--- src/rtl/digest_scan_out.sv ---
// Digest serializer: captures the finished Keccak digest on the rising edge of digest_done and streams it LSW-first over valid/ready.
// Optional macro DIGEST_SCAN_OUT_BYTESWAP_EN byte-reverses each presented word for big-endian host display.
module digest_scan_out #(
    parameter int unsigned DIGEST_W = 256,
    parameter int unsigned WORD_W   = 32
) (
    input  logic                clk,
    input  logic                reset,
    input  logic [DIGEST_W-1:0] digest_in,
    input  logic                digest_done,
    output logic [WORD_W-1:0]   dout,
    output logic                dout_valid,
    input  logic                dout_ready,
    output logic                dout_last,
    output logic                busy,
    output logic                overrun
);

    localparam int unsigned NWORDS = DIGEST_W / WORD_W;
    localparam int unsigned CNT_W  = (NWORDS > 1) ? $clog2(NWORDS) : 1;
    localparam logic [CNT_W-1:0] LAST_CNT = CNT_W'(NWORDS - 1);

    typedef enum logic {IDLE, SEND} state_e;

    state_e              state_q;
    logic                done_q;
    logic                ovr_q;
    logic [CNT_W-1:0]    cnt_q;
    logic [DIGEST_W-1:0] shreg_q;

    logic capture;
    logic xfer;
    logic is_last;

    function automatic logic [WORD_W-1:0] present(input logic [WORD_W-1:0] w);
        logic [WORD_W-1:0] r;
`ifdef DIGEST_SCAN_OUT_BYTESWAP_EN
        r = '0;
        for (int unsigned b = 0; b < WORD_W / 8; b++) begin
            r[WORD_W-8-8*b +: 8] = w[8*b +: 8];
        end
`else
        r = w;
`endif
        return r;
    endfunction

    assign capture = digest_done & ~done_q;
    assign is_last = (cnt_q == LAST_CNT);
    assign xfer    = (state_q == SEND) & dout_ready;

    // Outputs are pure decodes of registered state, so no input-to-output paths exist.
    assign dout_valid = (state_q == SEND);
    assign busy       = (state_q == SEND);
    assign dout_last  = (state_q == SEND) & is_last;
    assign dout       = (state_q == SEND) ? present(shreg_q[WORD_W-1:0]) : '0;
    assign overrun    = ovr_q;

    always_ff @(posedge clk) begin
        if (reset) begin
            state_q <= IDLE;
            done_q  <= 1'b1;
            ovr_q   <= 1'b0;
            cnt_q   <= '0;
            shreg_q <= '0;
        end else begin
            done_q <= digest_done;
            case (state_q)
                IDLE: begin
                    if (capture) begin
                        shreg_q <= digest_in;
                        cnt_q   <= '0;
                        state_q <= SEND;
                    end
                end
                SEND: begin
                    if (xfer && is_last) begin
                        // A capture landing on the final transfer starts the next stream back-to-back.
                        cnt_q <= '0;
                        if (capture) begin
                            shreg_q <= digest_in;
                        end else begin
                            state_q <= IDLE;
                        end
                    end else begin
                        if (xfer) begin
                            shreg_q <= shreg_q >> WORD_W;
                            cnt_q   <= cnt_q + CNT_W'(1);
                        end
                        if (capture) begin
                            ovr_q <= 1'b1;
                        end
                    end
                end
                default: state_q <= IDLE;
            endcase
        end
    end

endmodule

--- config.mk ---
export PLATFORM = ihp-sg13g2
export DESIGN_NAME = digest_scan_out
export DESIGN_NICKNAME = d
export VERILOG_FILES = /design/src/rtl/digest_scan_out.sv
export SDC_FILE = /design/constraint.sdc
export NUM_CORES = 1
export LEC_CHECK = 0
export BUFFER_PORTS_ARGS = -buffer_cell sg13g2_buf_4
export CORE_MARGIN = 24
export CORE_UTILIZATION = 35
export CTS_BUF_LIST = sg13g2_buf_4
export DETAILED_ROUTE_END_ITERATION = 8
export GPL_TIMING_DRIVEN = 1
export PLACE_DENSITY = 0.67
export SKIP_CTS_REPAIR_TIMING = 1
export SLEW_MARGIN = 20
export SYNTH_ARGS = -nofsm -noshare
export SYNTH_HDL_FRONTEND = slang
export SYNTH_SLANG_ARGS = --single-unit
--- constraint.sdc ---
create_clock -name clk -period 1.7 [get_ports clk]
set_clock_uncertainty 0.2 [all_clocks]
set_input_delay 0.34 -clock clk [delete_from_list [all_inputs] [get_ports clk]]
set_output_delay 0.34 -clock clk [all_outputs]
set_load 0.05 [all_outputs]
==> summary.txt, run 1 <==
status -> finished, final reports clean
Clk pwr share -> 21.3%
Max H-tree Level -> 3
max-fanout violation count -> 0
worst-margin pin slew -> 0.243 ns
vias per std cell -> 5.30
port bufs -> 295
number of cell rows -> 68
Die Y-Extent -> 308 um
all-layer global routing usage -> 7.66%
Clock Tree Root -> buf_4
Max Root-Sink Buffers -> 3
total CTS buffers -> 56
first-pass GRT wire length -> 84.6 mm
die extent in x -> 308 um
average wire per standard cell -> 27.2 um
Final Hold Vio Count -> 0
ant diodes -> 0
Top Layer Used -> Metal5
TritonCTS clock tree -> done
share of post-route cells with drive strength above 1 -> 20.3%
crit share post-route -> 99.3%
DIE AREA -> 0.0948 mm2
filler instances -> 3,566
footprint of the multi-input gates -> 0.00647 mm2
Slew HR -> 90.3%
Final Wtd Congestion -> 0.566
Hold Slack -> 0.101 ns
CP max stage delay -> 0.36 ns
Clock transition at path regs -> 0.05 ns
Metal2 Routed Length -> 34.4 mm
Post-route DRC -> 0
#FFs+latches synth -> 262
CP Class -> input pin to flip-flop
Metal4 WL post-DR -> 2.44 mm
highest-delay cell along the critical path -> dlygate4sd3_1
Hold/Removal Path Class -> flip-flop to flip-flop
Clock Latency Late Sink -> 0.40 ns
Max-Cap Viols -> 0
vias in the first global route -> 12,219
Synth Area per Inst -> 16.8 um2
total power -> 13.6 mW
routed wl Metal3 -> 28.6 mm
Final nets -> 2,631
Tmin final -> 1.69 ns
power density over the cells -> 381 mW/mm2
post-route ant nets -> 0
IO Count -> 296
CP endpoint kind -> flip-flop
tap cell count -> 0
area added between synthesis and finish -> 51.3%
Max IR drop VDD -> 17,400 uV
Post-Route WL -> 65.5 mm
crit path cell chain -> dlygate4sd3_1 -> buf_4 -> and2_1 -> a22oi_1 -> buf_4 -> buf_8 -> buf_8 -> buf_1 -> a221oi_1
initial DRC count -> 763
crit start category -> input pin
Fmax -> 0.592 GHz
Comb pwr share -> 12.8%
Final Setup Violations -> 0
number of library cell types mapped by synthesis -> 22
LEAKAGE -> 2240 nW
Crit Path Max Fanout -> 8
Worst EP arrival -> 1.73 ns
Cells after Synth -> 1,408
clock sinks -> 262
Pint -> 11.1 mW
1st-pass router iterations -> 5
Sw Share -> 18.3%
Seq. cell area -> 0.0128 mm2
initial antenna violation count -> 0
Seq/Total Area, Yosys -> 54.3%
Net Switching -> 2.50 mW
sequential share of power -> 65.9%
Yosys warnings -> 1
largest net degree at the start of global routing -> 9
max-slew violations -> 0
DPL Wire Length -> 47.4 mm
Post-Syn Area -> 0.0236 mm2
core area -> 0.0667 mm2
Initial Utilization -> 35.4%
Req. time, crit path -> 1.74 ns
vias -> 12,754
final core occ -> 53.6%
GRT overflow -> 0
-- layout by cell type, fill, tap and decap left out, drive strengths merged --
cell type / count
a21oi: 5
a221oi: 225
a22oi: 33
and2: 1
buf: 562
dfrbpq: 262
dlygate4sd3: 259
inv: 488
nand2: 2
nand2b: 2
nand3: 3
nand3b: 1
nand4: 3
nor2: 68
nor2b: 2
o21ai: 226
or2: 1
tiehi: 262
-- critical path: cells and delay by family --
family                 cells  cell delay, ns
buffers and inverters      6            0.92
AND/OR/NAND/NOR            1            0.11
AO/OA/AOI/OAI              2            0.34
-- layout make-up --
| cell class | instances | share of cell area, % |
|---|---|---|
| clock buffer | 57 | 2.31 |
| clock inverter | 35 | 0.614 |
| inverter | 453 | 6.91 |
| multi-input combinational | 572 | 18.1 |
| timing repair buffer | 764 | 30.8 |
| sequential | 262 | 35.9 |
| tie | 262 | 5.32 |
-- stage by stage --
| stage | setup TNS, ns | setup slack (ns) | instances | instance area (um2) |
|---|---|---|---|---|
| finish | 0 | 0.0113 | 2405 | 35700 |
| global placement | 0 | 0.0998 | 2050 | 30000 |
| global route | -0.117 | -0.0211 | 2405 | 35700 |
| detailed placement | -0.00989 | -0.00547 | 2053 | 30000 |
| CTS | -4.28 | -0.175 | 2145 | 31100 |
| floorplan | 0 | 0.127 | 1669 | 25500 |
-- state kept, by name, summed over array words and instances (netlist names) --
| register | flops |
|---|---|
| done_q | 1 |
| busy | 1 |
| overrun | 1 |
| cnt_q | 3 |
| shreg_q | 256 |
-- power by group through the flow --
stage                     registers, mW  logic (mW)  clock network (mW)
after floorplan                    9.02       0.725                   0
after global placement             9.07        1.26                   0
after detailed placement           9.08        1.29                   0
after CTS                          8.96        1.29                2.94
after global routing               8.98        1.90                3.21
final                              8.96        1.75                2.90
-- cells in the mapped netlist (all sizes together) --
master  instances  share of area [%]
inv           453                 10
dfrbpq        262                 54
o21ai         226                8.7
a221oi        225                 14
buf           120                8.3
nor2           68                2.1
a22oi          33                1.5
a21oi           5               0.21
nand3           3               0.12
nand4           3               0.14
nand2           2              0.061
nand2b          2              0.077
nor2b           2              0.077
and2            1              0.038
nand3b          1              0.054
or2             1              0.038
tiehi           1              0.031
-- final timing paths --
check	to	slack [ns]	cells past startpoint	startpoint
min reg2reg	shreg_q[126]	0.10	2	shreg_q[126]
max	shreg_q[94]	0.01	9	dout_ready
min	shreg_q[126]	0.10	2	shreg_q[126]
max reg2reg	shreg_q[94]	0.08	8	busy
-- cell families after synthesis --
kind of cell / Yosys count / synth area share, %
other: 1 / 0.0307
buffers and inverters: 573 / 18.7
DFF: 262 / 54.3
and+or+nand+nor: 83 / 2.69
AOI/OAI and AO/OA: 489 / 24.2
-- metal layers --
metal   vias to the layer above  GRT usage (%)
Metal5                        -              0
Metal4                        2          0.108
Metal3                      327           13.5
Metal2                     5798           17.3
Metal1                     6627              -
Power figures use the tool's default switching activity.
==> run 2, diff against run 1 <==
Settings changed: ABC_AREA set to 1, PLACE_DENSITY 0.67 to 0.64.
==> run 2 against run 1 <==
- first-iteration DRC count fell by 19%
- final area rose by 17%
- sequential cell count did not move
- register-to-register slack got worse by 0.02 ns
- critical endpoint is now dout_last
- largest power group unchanged
==> summary.txt, run 2 <==
Req. time, crit path -> 1.16 ns (-0.58 ns)
IO Count -> 296 (unchanged)
most frequent cells in the layout -> 477 x nand2_1, 356 x buf_4, 319 x nor2_2
Post-synth top flop -> dfrbpq_1
Initial Utilization -> 35.6% (+0.16 points)
#FFs+latches synth -> 262 (unchanged)
TritonCTS clock tree -> done
largest net degree at the start of global routing -> 9 (unchanged)
Post-route DRC -> 0 (unchanged)
Cells after Synth -> 2,260 (+61%)
Yosys warnings -> 1 (unchanged)
number of library cell types mapped by synthesis -> 24 (+9.1%)
core area -> 0.0928 mm2 (+39%)
commonest non-fill, non-tap cell in the layout -> nand2_1
average wire per standard cell -> 25.8 um (-5.4%)
Final Hold Vio Count -> 0 (unchanged)
Fmax -> 0.602 GHz (+1.6%)
max-slew violations -> 0 (unchanged)
worst-margin pin slew -> 0.209 ns (-0.0336 ns)
placed cells -> 2,992 (+46%)
clock sinks -> 262 (unchanged)
top cells by count, synth -> 499 x nand2_1, 318 x nor2_2, 288 x nor2b_1, 262 x dfrbpq_1, 257 x o21ai_1
Max IR drop VDD -> 21,600 uV (+25%)
Max H-tree Level -> 3 (unchanged)
simple-gate share of the synthesized area -> 40.5% (+38 points)
vias -> 15,723 (+23%)
vias per std cell -> 4.98 (-6.2%)
Clk pwr share -> 20.3% (-1.0 points)
LEAKAGE -> 3450 nW (+54%)
final non-filler cell total -> 3,160 (+31%)
final instance area -> 0.0420 mm2 (+17%)
port bufs -> 295 (unchanged)
mux contribution to synthesized area -> 0% (unchanged)
DPL Wire Length -> 67.6 mm (+43%)
Top reg by flops -> shreg_q
Worst EP arrival -> 1.12 ns (-0.61 ns)
number of cell rows -> 80 (+18%)
sequential share of power -> 59.9% (-6.0 points)
Max-Cap Viols -> 0 (unchanged)
max reg flops -> 256 (unchanged)
post-route ant nets -> 0 (unchanged)
initial DRC count -> 618 (-19%)
GRT overflow -> 0 (unchanged)
crit start category -> flip-flop
Final Wtd Congestion -> 0.597 (+5.5%)
Die Y-Extent -> 355 um (+15%)
Synth Area per Inst -> 14.6 um2 (-13%)
post-synth top area share -> 38.9% (-15 points)
Slew HR -> 91.7% (+1.3 points)
post-synthesis compound-gate area fraction -> 8.17% (-16 points)
main combinational cell family by area after synthesis -> simple AND/OR/NAND/NOR gates
Cell Area, Placed -> 0.0393 mm2 (+31%)
DIE AREA -> 0.126 mm2 (+33%)
Post-Route WL -> 81.4 mm (+24%)
Crit Path Max Fanout -> 4 (-4)
vias in the first global route -> 16,944 (+39%)
Synth area leaders -> dfrbpq_1 39%, nand2_1 11%, nor2_2 10%
power density over the cells -> 369 mW/mm2 (-3.1%)
share of post-route cells with drive strength above 1 -> 36.0% (+16 points)
Comb pwr share -> 19.8% (+7.0 points)
Post-Syn Area -> 0.0330 mm2 (+40%)
Final nets -> 3,380 (+28%)
Pint -> 12.0 mW (+8.1%)
Tmin final -> 1.66 ns (-0.0269 ns)
Seq/Total Area, Yosys -> 38.9% (-15 points)
Net Switching -> 3.46 mW (+39%)
ant diodes -> 0 (unchanged)
first-pass GRT wire length -> 119 mm (+41%)
Clock transition at path regs -> 0.05 ns (about the same)
XOR/XNOR Fraction of Synth Area -> 0% (unchanged)
Synth area leader -> dfrbpq_1
CP Class -> flip-flop to output port
RSZ-0062 raised after global routing -> true
area added between synthesis and finish -> 27.2%
biggest regs -> shreg_q x256, cnt_q x3
initial antenna violation count -> 0 (unchanged)
total CTS buffers -> 59 (+5.4%)
status -> finished, final reports clean
all-layer global routing usage -> 8.17% (+0.51 points)
die extent in x -> 355 um (+15%)
top-count cell post-synth -> nand2_1
Sw Share -> 22.4% (+4.0 points)
tap cell count -> 0 (unchanged)
Hold/Removal Path Class -> input pin to flip-flop
crit share post-route -> 97.8% (-1.6 points)
Final Setup Violations -> 0 (unchanged)
Clock Latency Late Sink -> 0.45 ns (+0.05 ns)
Max Root-Sink Buffers -> 3 (unchanged)
total power -> 15.5 mW (+14%)
CP endpoint kind -> output port
max-fanout violation count -> 0 (unchanged)
1st-pass router iterations -> 5 (unchanged)
Clock Tree Root -> buf_4
==> run 2: cell type report <==
type,count,area [um2]
inverters,38,269
clock buffers,65,943
flip-flops and latches,262,12800
clock inverters,36,210
repair buffers,713,9650
fillers,5726,50800
multi-input cells,1784,16200
tie cells,262,1900
==> run 2: cells by family (layout without fill, tap and decap cells) <==
logic type      Yosys count  count (layout)
compound gates          296             296
buf+inv                 213             852
flops                   262             262
other cells               1             262
simple gates           1488            1488
==> run 2: path summary, 6_finish.rpt <==
kind             from           to  slack (ns)  cells after the start
max          cnt_q[0]    dout_last        0.04                      4
min             reset         busy        0.03                      3
max reg2reg      busy  shreg_q[29]        0.06                     13
min reg2reg   overrun      overrun        0.09                      2
==> run 2: critical path: stages (launching register included) <==
cell	delay [ns]
dfrbpq_1	0.22
nand3_1	0.11
buf_4	0.12
nor2_2	0.11
buf_8	0.12
==> run 2: per-layer routing <==
layer | share of wire, % | routed length (um) | global-route usage, %
Metal2 | 47 | 38100 | 17.0
Metal3 | 52 | 42400 | 15.7
Metal4 | 1.0 | 817 | 0.0333
Metal5 | 0.012 | 10 | 0
==> run 2: power by group through the flow <==
stage	logic (mW)	clock network, mW	registers (mW)
after floorplan	2.29	0	9.28
after global placement	2.86	0	9.37
after detailed placement	2.90	0	9.38
after CTS	2.91	3.20	9.27
after global routing	3.34	3.48	9.31
final	3.06	3.15	9.28
==> run 2: stage by stage <==
stage	setup slack [ns]	utilization, %	TNS [ns]	hold WS [ns]
5_1_grt	-0.0696	45.2	-0.909	0.000417
6_report	0.0382	45.2	0	0.0299
3_5_place_dp	-0.0738	42.4	-0.746	0.0781
3_3_place_gp	0.00514	42.3	0	0.0798
2_1_floorplan	0.214	-	0	0.0745
4_1_cts	-0.251	43.6	-5.75	-0.142
==> run 3, diff against run 2 <==
Settings changed: CAP_MARGIN set to 40, CORE_UTILIZATION 35 to 50, PLACE_DENSITY 0.64 to 0.83.
==> run 3 against run 2 <==
- clock-buffer cell count fell by 8
- sequential power hardly changed
- register-to-register slack about the same
- sequential cell count stayed put
- power down 3.0%
- first-iteration DRC count up 77%
- critical path depth grew 8
- die area shrank 26%
- global-route usage grew 2.1 points
- via count is 1.9% higher
- combinational power fell by 7%
- clock power shrank 7.9%
- highest routed layer unchanged
==> summary.txt, run 3 (synthesis results as in run 2) <==
Clock Tree Root -> buf_4
power density over the cells -> 375 mW/mm2 (+1.6%)
initial DRC count -> 1,093 (+77%)
number of cell rows -> 67 (-16%)
GRT overflow -> 0 (unchanged)
vias in the first global route -> 16,471 (-2.8%)
CP endpoint kind -> flip-flop
commonest non-fill, non-tap cell in the layout -> nand2_1
share of post-route cells with drive strength above 1 -> 35.3% (-0.66 points)
max-slew violations -> 0 (unchanged)
Clock transition at path regs -> 0.04 ns (about the same)
Clock Latency Late Sink -> 0.40 ns (-0.05 ns)
IO Count -> 296 (unchanged)
Tmin final -> 1.67 ns (+0.0101 ns)
Max H-tree Level -> 3 (unchanged)
die extent in x -> 305 um (-14%)
Critical R2R Capture -> shreg_q[70]
R2R depth -> 11 (-2)
initial antenna violation count -> 0 (unchanged)
Slew HR -> 89.6% (-2.0 points)
Hold Slack -> 0.0284 ns (-0.00148 ns)
Max Root-Sink Buffers -> 3 (unchanged)
max reg flops -> 256 (unchanged)
clock sinks -> 262 (unchanged)
Post-Route WL -> 74.6 mm (-8.4%)
DPL Wire Length -> 62.5 mm (-7.6%)
filler instances -> 3,418 (-40%)
Final Hold Vio Count -> 0 (unchanged)
vias -> 16,025 (+1.9%)
most frequent CP cell -> nor2_2
CP Class -> input pin to flip-flop
Max IR drop VDD -> 13,200 uV (-39%)
largest net degree at the start of global routing -> 9 (unchanged)
core area -> 0.0650 mm2 (-30%)
Initial Utilization -> 50.7% (+15 points)
Crit Path Max Fanout -> 8 (+4)
Fmax -> 0.598 GHz (-0.60%)
ant diodes -> 0 (unchanged)
total CTS buffers -> 57 (-3.4%)
tap cell count -> 0 (unchanged)
Final Setup Violations -> 0 (unchanged)
reg2reg setup slack -> 0.06 ns (about the same)
crit path from -> dout_ready
worst setup path end -> shreg_q[114]
area added between synthesis and finish -> 21.4%
LEAKAGE -> 1850 nW (-46%)
first-pass GRT wire length -> 113 mm (-5.4%)
average wire per standard cell -> 24.4 um (-5.2%)
Die Y-Extent -> 305 um (-14%)
routed wl Metal3 -> 31.3 mm (-26%)
Final nets -> 3,283 (-2.9%)
TritonCTS clock tree -> done
1st-pass router iterations -> 5 (unchanged)
all-layer global routing usage -> 10.2% (+2.1 points)
Metal4 WL post-DR -> 2.88 mm (+250%)
Max-Cap Viols -> 0 (unchanged)
CP max stage delay -> 0.38 ns (+0.16 ns)
Post-route DRC -> 0 (unchanged)
max-fanout violation count -> 0 (unchanged)
final core occ -> 61.6% (+16 points)
worst reg2reg path startpoint -> cnt_q[1]
worst-margin pin slew -> 0.260 ns (+0.0513 ns)
port bufs -> 295 (unchanged)
post-route ant nets -> 0 (unchanged)
crit start category -> input pin
status -> finished, final reports clean
highest-delay cell along the critical path -> dlygate4sd3_1
vias per std cell -> 5.25 (+5.5%)
Worst EP arrival -> 1.74 ns (+0.62 ns)
Top reg by flops -> shreg_q
Hold/Removal Path Class -> input pin to flip-flop
biggest regs -> shreg_q x256, cnt_q x3
Final Wtd Congestion -> 0.580 (-2.8%)
crit share post-route -> 98.3% (+0.59 points)
most frequent cells in the layout -> 499 x nand2_1, 380 x buf_4, 319 x nor2_2
Req. time, crit path -> 1.77 ns (+0.61 ns)
DIE AREA -> 0.0929 mm2 (-26%)
hold_sp -> digest_in[242]
crit path cell chain -> dlygate4sd3_1 -> buf_4 -> nor2_2 -> nand2b_2 -> buf_4 -> buf_8 -> buf_16 -> buf_1 -> nand2_2 -> nand2_2 -> nor2_2 -> nor2_2
Metal2 Routed Length -> 40.4 mm (+6.0%)
-- run 3: per-stage QoR --
| step | power [mW] | area (um2) | TNS (ns) | cells | worst slack (ns) |
|---|---|---|---|---|---|
| floorplan | 11.6 | 34900 | 0 | 2521 | 0.214 |
| global placement | 12.1 | 38700 | 0 | 2946 | 0.0322 |
| detailed placement | 12.1 | 38700 | 0 | 2946 | 0.00310 |
| CTS | 15.0 | 39700 | -4.13 | 3034 | -0.205 |
| global route | 15.6 | 40000 | -0.159 | 3052 | -0.0261 |
| finish | 15.0 | 40000 | 0 | 3052 | 0.0281 |
-- run 3: worst max-delay path, delay by kind of cell --
| kind | cells | cell delay (ns) |
|---|---|---|
| and+or+nand+nor | 6 | 0.52 |
| buffers and inverters | 6 | 0.88 |
-- run 3: how the worst min path moves through the flow --
stage / endpoint / slack [ns] / cells after the start
after floorplan: cnt_q[1] / 0.07 / 2
after global placement: cnt_q[1] / 0.08 / 2
after detailed placement: overrun / 0.1 / 2
after CTS: busy / -0.13 / 2
after global routing: shreg_q[232] / 0.002 / 4
final: shreg_q[242] / 0.03 / 4
-- run 3: where the power goes --
part / internal [mW] / switching, mW / total (mW)
clock: 1.30 / 1.59 / 2.90
sequential: 9.02 / 0.244 / 9.26
combinational: 1.38 / 1.48 / 2.86
-- run 3: layer usage --
layer	vias to the layer above	track usage, %	part of all wire, %
Metal1	8482	-	-
Metal2	7131	26.2	54
Metal3	410	15.7	42
Metal4	2	0.188	3.9
Metal5	-	0	0.0054
-- run 3: layout make-up --
type | instances | area (um2) | share of cell area [%]
Clock buffer | 57 | 827 | 2.07
Clock inverter | 31 | 196 | 0.489
Sequential cell | 262 | 12800 | 32.1
Inverter | 38 | 229 | 0.571
Timing Repair Buffer | 618 | 7980 | 19.9
Multi-Input combinational cell | 1784 | 16100 | 40.1
Tie cell | 262 | 1900 | 4.75
